### src/rtl/sipo_packer.sv
// rtl/sipo_packer.sv - packs sixteen 32-bit show-ahead FIFO words into one 512-bit sink FIFO word
// Partial words are padded and emitted on explicit flush or after an idle timeout.
module sipo_packer #(
    parameter int          TIMEOUT = 1024,
    parameter logic [31:0] PAD     = 32'h0000_0000
) (
    input  logic         clk,
    input  logic         rst,
    input  logic         rd_empty,
    output logic         rd_en,
    input  logic [31:0]  rd_data,
    input  logic         wr_full,
    output logic         wr_en,
    output logic [511:0] wr_data,
    input  logic         flush,
    output logic         busy,
    output logic [15:0]  flush_cnt
);
    localparam int IW = (TIMEOUT > 0) ? $clog2(TIMEOUT + 1) : 1;
    localparam logic [IW-1:0] IDLE_MAX = IW'(TIMEOUT);

    logic [511:0] acc;
    logic [511:0] out_reg;
    logic [511:0] padded;
    logic [3:0]   idx;
    logic         out_vld;
    logic         flush_pend;
    logic [IW-1:0] idle;
    logic [IW-1:0] idle_n;
    logic         idx_nz;
    logic         last_lane;
    logic         out_free;
    logic         serve;
    logic         timeout_hit;

    assign idx_nz    = (idx != 4'd0);
    assign last_lane = (idx == 4'd15);
    assign out_free  = ~out_vld | ~wr_full;
    assign rd_en     = ~rd_empty & ~(flush_pend & idx_nz) & (~last_lane | out_free);
    assign serve     = flush_pend & idx_nz & out_free;
    assign wr_en     = out_vld & ~wr_full;
    assign wr_data   = out_reg;
    assign busy      = idx_nz | out_vld | flush_pend;

    // Lanes at or above idx hold stale data from an earlier word, so they are overwritten.
    always_comb begin
        padded = acc;
        for (int k = 0; k < 16; k++) begin
            if (5'(k) >= {1'b0, idx}) begin
                padded[32*k +: 32] = PAD;
            end
        end
    end

    always_comb begin
        idle_n = idle;
        if ((TIMEOUT == 0) || rd_en || serve || !idx_nz) begin
            idle_n = '0;
        end else if (idle != IDLE_MAX) begin
            idle_n = idle + IW'(1);
        end
    end

    // Raising the request on the same edge idle saturates keeps the serve at TIMEOUT+1 cycles.
    assign timeout_hit = (TIMEOUT != 0) && (idle_n == IDLE_MAX) && idx_nz;

    always_ff @(posedge clk or posedge rst) begin
        if (rst) begin
            acc        <= '0;
            out_reg    <= '0;
            idx        <= 4'd0;
            out_vld    <= 1'b0;
            flush_pend <= 1'b0;
            idle       <= '0;
            flush_cnt  <= 16'd0;
        end else begin
            idle <= idle_n;

            if (rd_en) begin
                acc[{idx, 5'b0} +: 32] <= rd_data;
                if (last_lane) begin
                    out_reg <= {rd_data, acc[479:0]};
                    idx     <= 4'd0;
                end else begin
                    idx <= idx + 4'd1;
                end
            end else if (serve) begin
                out_reg <= padded;
                idx     <= 4'd0;
                if (flush_cnt != 16'hFFFF) begin
                    flush_cnt <= flush_cnt + 16'd1;
                end
            end

            if ((rd_en && last_lane) || serve) begin
                out_vld <= 1'b1;
            end else if (wr_en) begin
                out_vld <= 1'b0;
            end

            if (serve) begin
                flush_pend <= 1'b0;
            end else if (flush || timeout_hit) begin
                flush_pend <= 1'b1;
            end else if (!idx_nz) begin
                flush_pend <= 1'b0;
            end
        end
    end
endmodule

### config.mk
export PLATFORM = ihp-sg13g2
export DESIGN_NAME = sipo_packer
export DESIGN_NICKNAME = d
export VERILOG_FILES = /design/src/rtl/sipo_packer.sv
export SDC_FILE = /design/constraint.sdc
export NUM_CORES = 2
export LEC_CHECK = 0
export ABC_AREA = 1
export BUFFER_PORTS_ARGS = -buffer_cell sg13g2_buf_4
export CAP_MARGIN = 30
export CELL_PAD_IN_SITES_DETAIL_PLACEMENT = 1
export CELL_PAD_IN_SITES_GLOBAL_PLACEMENT = 1
export CORE_MARGIN = 22
export CORE_UTILIZATION = 50
export CTS_CLUSTER_SIZE = 8
export DETAILED_ROUTE_END_ITERATION = 12
export PLACE_DENSITY_LB_ADDON = 0.12
export SLEW_MARGIN = 20
export SYNTH_ARGS = -nofsm -noshare
export SYNTH_HDL_FRONTEND = slang
export SYNTH_SLANG_ARGS = --single-unit
### constraint.sdc
create_clock -name clk -period 48.8 [get_ports clk]
set_input_delay 2.44 -clock clk [delete_from_list [all_inputs] [get_ports clk]]
set_output_delay 2.44 -clock clk [all_outputs]
set_load 0.01 [all_outputs]
==> run_results.csv <==
group,metric,value,unit
sta,finalClockSkew,10.1,ps
worst_setup_path,setup.worst_path.class,"in -> out",
floorplan,dieArea,192000,sq um
sta,period_share,12.0,%
floorplan,core_region_area,153000,sq um
worst_setup_path,timing.critical_path.required,46360,ps
floorplan,start_util,50.6,%
placement,dp_hpwl,159000,um
power_and_ir_drop,combinational_group_share_of_total_power,22.0,%
floorplan,die_w,438,um
worst_setup_path,endpoint_kind,"output pin",
synthesis,synth.top_cells.by_area,"dfrbpq_1 (65%), o21ai_1 (9.6%), nand3_1 (4.6%)",
sta,transition_time_at_the_pin_with_the_least_slew_margin,670,ps
cts,tritoncts,"done",
sta,final_total_negative_setup_slack,0,ps
cts,clock_path_buffers,4,
detailed_routing,drt-initial-drc-count,1904,
global_routing,grt_pass1_wl,299000,um
cells_and_area,layout-area-overhead-vs-synth,22.8,%
cts,clk_transition_reported_paths,20,ps
synthesis,netlist_instances,4307,
cts,numClockSinks,1025,
worst_setup_path,crit_path_max_fanout,8,
global_routing,grt_usage,13.9,%
sta,setup_viol_count_final,0,
run_status,status,"finished, violations left",
placement,gp_congestion,0.563,
floorplan,tap-cell-count,0,
global_routing,grt_start_max_net_pins,17,
cts,insertion_delay,410,ps
synthesis,synth_area_per_cell,18.0,sq um
sta,rsz_0062_raised_after_global_routing,"no",
power_and_ir_drop,vdd_drop_max,665,uV
detailed_routing,dr_total_vias,34500,
sta,max_freq,171,MHz
detailed_routing,drtAntennaViolNets,0,
placement,port-buffer-count,567,
cells_and_area,final_cells,5288,
worst_setup_path,start_kind,"primary input",
detailed_routing,drt_wl_total,211000,um
min_path,hold_path.startpoint,"acc[396]$_DFFE_PP0P_",
synthesis,synthDominantCellAreaShare,64.8,%
placement,numPlacedInstances,5107,
floorplan,rows,103,
global_routing,grt_antenna_before_repair,0,
sta,drv_fanout,1,
detailed_routing,detailedRoute.firstPassIterationCount,5,
global_routing,grt-ovfl-total,0,
sta,hold_viol,0,
flow_run,maxCapViolations,0,
power_and_ir_drop,clock_power_share,26.2,%
sta,drv_slew,0,
floorplan,ioPinCount,568,
run_status,violations,"fanout limit",
cts,post-cts-setup-buffer-count,0,
cts,tritoncts.num_buffers,178,
synthesis,synthDistinctLibCells,28,
synthesis,syn-num-nets,4344,
synthesis,synthDominantAreaCellType,"dfrbpq_1",
cells_and_area,post_route_cells_drive_above_1_share,14.4,%
global_routing,grt_pass1_vias,35600,
power_and_ir_drop,power.net_switching,0.791,mW
power_and_ir_drop,power.switching_fraction,25.8,%
cts,cts-resized-gates,0,
power_and_ir_drop,total_power,3.07,mW
sta,finalHoldWorstSlack,286,ps
power_and_ir_drop,power_report.internal_total,2.27,mW
synthesis,synthesis.area,77500,sq um
cts,cts.hold.buffers_added,0,
cells_and_area,most-common-layout-cells,"dfrbpq_1 (1025), o21ai_1 (824), inv_1 (632)",
sta,max-slew-margin-rel,73.3,%
worst_setup_path,crit_path_start,"rd_empty",
detailed_routing,detail_route.vias_per_cell,6.52,
worst_setup_path,timing.critical_path.arrival,3420,ps
synthesis,yosysWarningCount,1,
power_and_ir_drop,leakage,3850,nW
synthesis,register_area_share_after_synthesis,64.8,%
synthesis,yosys_register_bits,1025,
sta,layout_min_cycle_time,5860,ps
worst_setup_path,rr_startpoint,"idx[1]$_DFFE_PP0P_",
cells_and_area,post_layout_nets,5324,
min_path,hold_class,"reg -> reg",
power_and_ir_drop,power_frac_seq,51.8,%
detailed_routing,drcViolationCount,0,
power_and_ir_drop,cellPowerDensity,32.2,nW/um^2
cts,root_buf_cell,"buf_16",
cells_and_area,commonest_non_fill_non_tap_cell_in_the_layout,"dfrbpq_1",
cts,cts_max_level,5,
floorplan,die_y,438,um
cells_and_area,diode_insertion_count_for_antenna_repair,0,
detailed_routing,post_drt_wl_per_cell,39.9,um
[flip-flops by register name (all words and copies together), names as in the netlist]
name        cells
acc           480
flush_cnt      16
flush_pend      1
idle           11
idx             4
out_vld         1
wr_data       512
[Yosys cell counts]
master,count
xor2_1,3
nor3_1,181
nand2_1,442
nor2b_1,7
inv_2,3
nor4_1,3
nand2b_1,6
dfrbpq_1,1025
nor3_2,3
nor2_1,83
buf_1,204
a21oi_2,1
nand2_2,3
nand4_1,132
nor2b_2,1
a21o_1,177
a21oi_1,11
and2_1,1
o21ai_1,824
nand3_1,389
buf_4,9
buf_8,3
xnor2_1,8
inv_1,631
nand3b_1,2
buf_2,153
nor2_2,1
buf_16,1
[stage by stage]
step / setup slack (ps) / instance area [sq um] / util, %
after floorplan: 28990 / 77500 / -
after global placement: 42980 / 87000 / 56.8
after detailed placement: 42950 / 87000 / 56.8
after CTS: 42940 / 95200 / 62.1
after global routing: 42870 / 95200 / 62.1
final: 42940 / 95200 / 62.1
[final timing paths]
path / to / slack, ps / depth (start not counted)
max in group asynchronous: acc[81]$_DFFE_PP0P_ / 44400 / 10
hold reg to reg: acc[396]$_DFFE_PP0P_ / 290 / 2
min in group asynchronous: flush_cnt[12]$_DFFE_PP0P_ / 2370 / 2
setup / recovery: rd_en / 42940 / 5
setup reg to reg: wr_data[146]$_DFFE_PP0P_ / 44810 / 17
hold / removal: acc[396]$_DFFE_PP0P_ / 290 / 2
[layout make-up]
| type | instances | area (sq um) |
|---|---|---|
| fillers | 9148 | 58100 |
| flip-flops and latches | 1025 | 50200 |
| multi-input cells | 2278 | 20700 |
| repair buffers | 1170 | 12600 |
| clock buffers | 180 | 8160 |
| inverters | 634 | 3460 |
| clock inverters | 1 | 5.44 |
[cells by family after synthesis]
kind of cell	Yosys count	share of synthesized area (%)
XOR/XNOR	11	0.206
AO/OA/AOI/OAI	1013	12.7
buffers and inverters	1004	8.48
flip-flops	1025	64.8
AND/OR/NAND/NOR	1254	13.8
[power by group through the flow]
stage	Sequential (mW)	Clock, mW	Combinational, mW
CTS	1.59	0.798	0.675
global placement	1.59	0	0.645
global route	1.61	0.829	0.741
detailed placement	1.60	0	0.666
finish	1.59	0.802	0.676
floorplan	1.65	0	0.358
[worst max-delay path: stages]
cell	delay, ps
buf_4	70
a21oi_2	120
nand2_1	260
inv_1	330
buf_4	190
[per-layer routing]
metal	global-route usage [%]	part of all wire (%)	wire, um
Metal5	0	0.10	216
Metal4	0.494	3.0	6370
Metal3	22.3	45	94900
Metal2	33.9	52	109000
No activity file was read; power rests on OpenSTA's default activity.
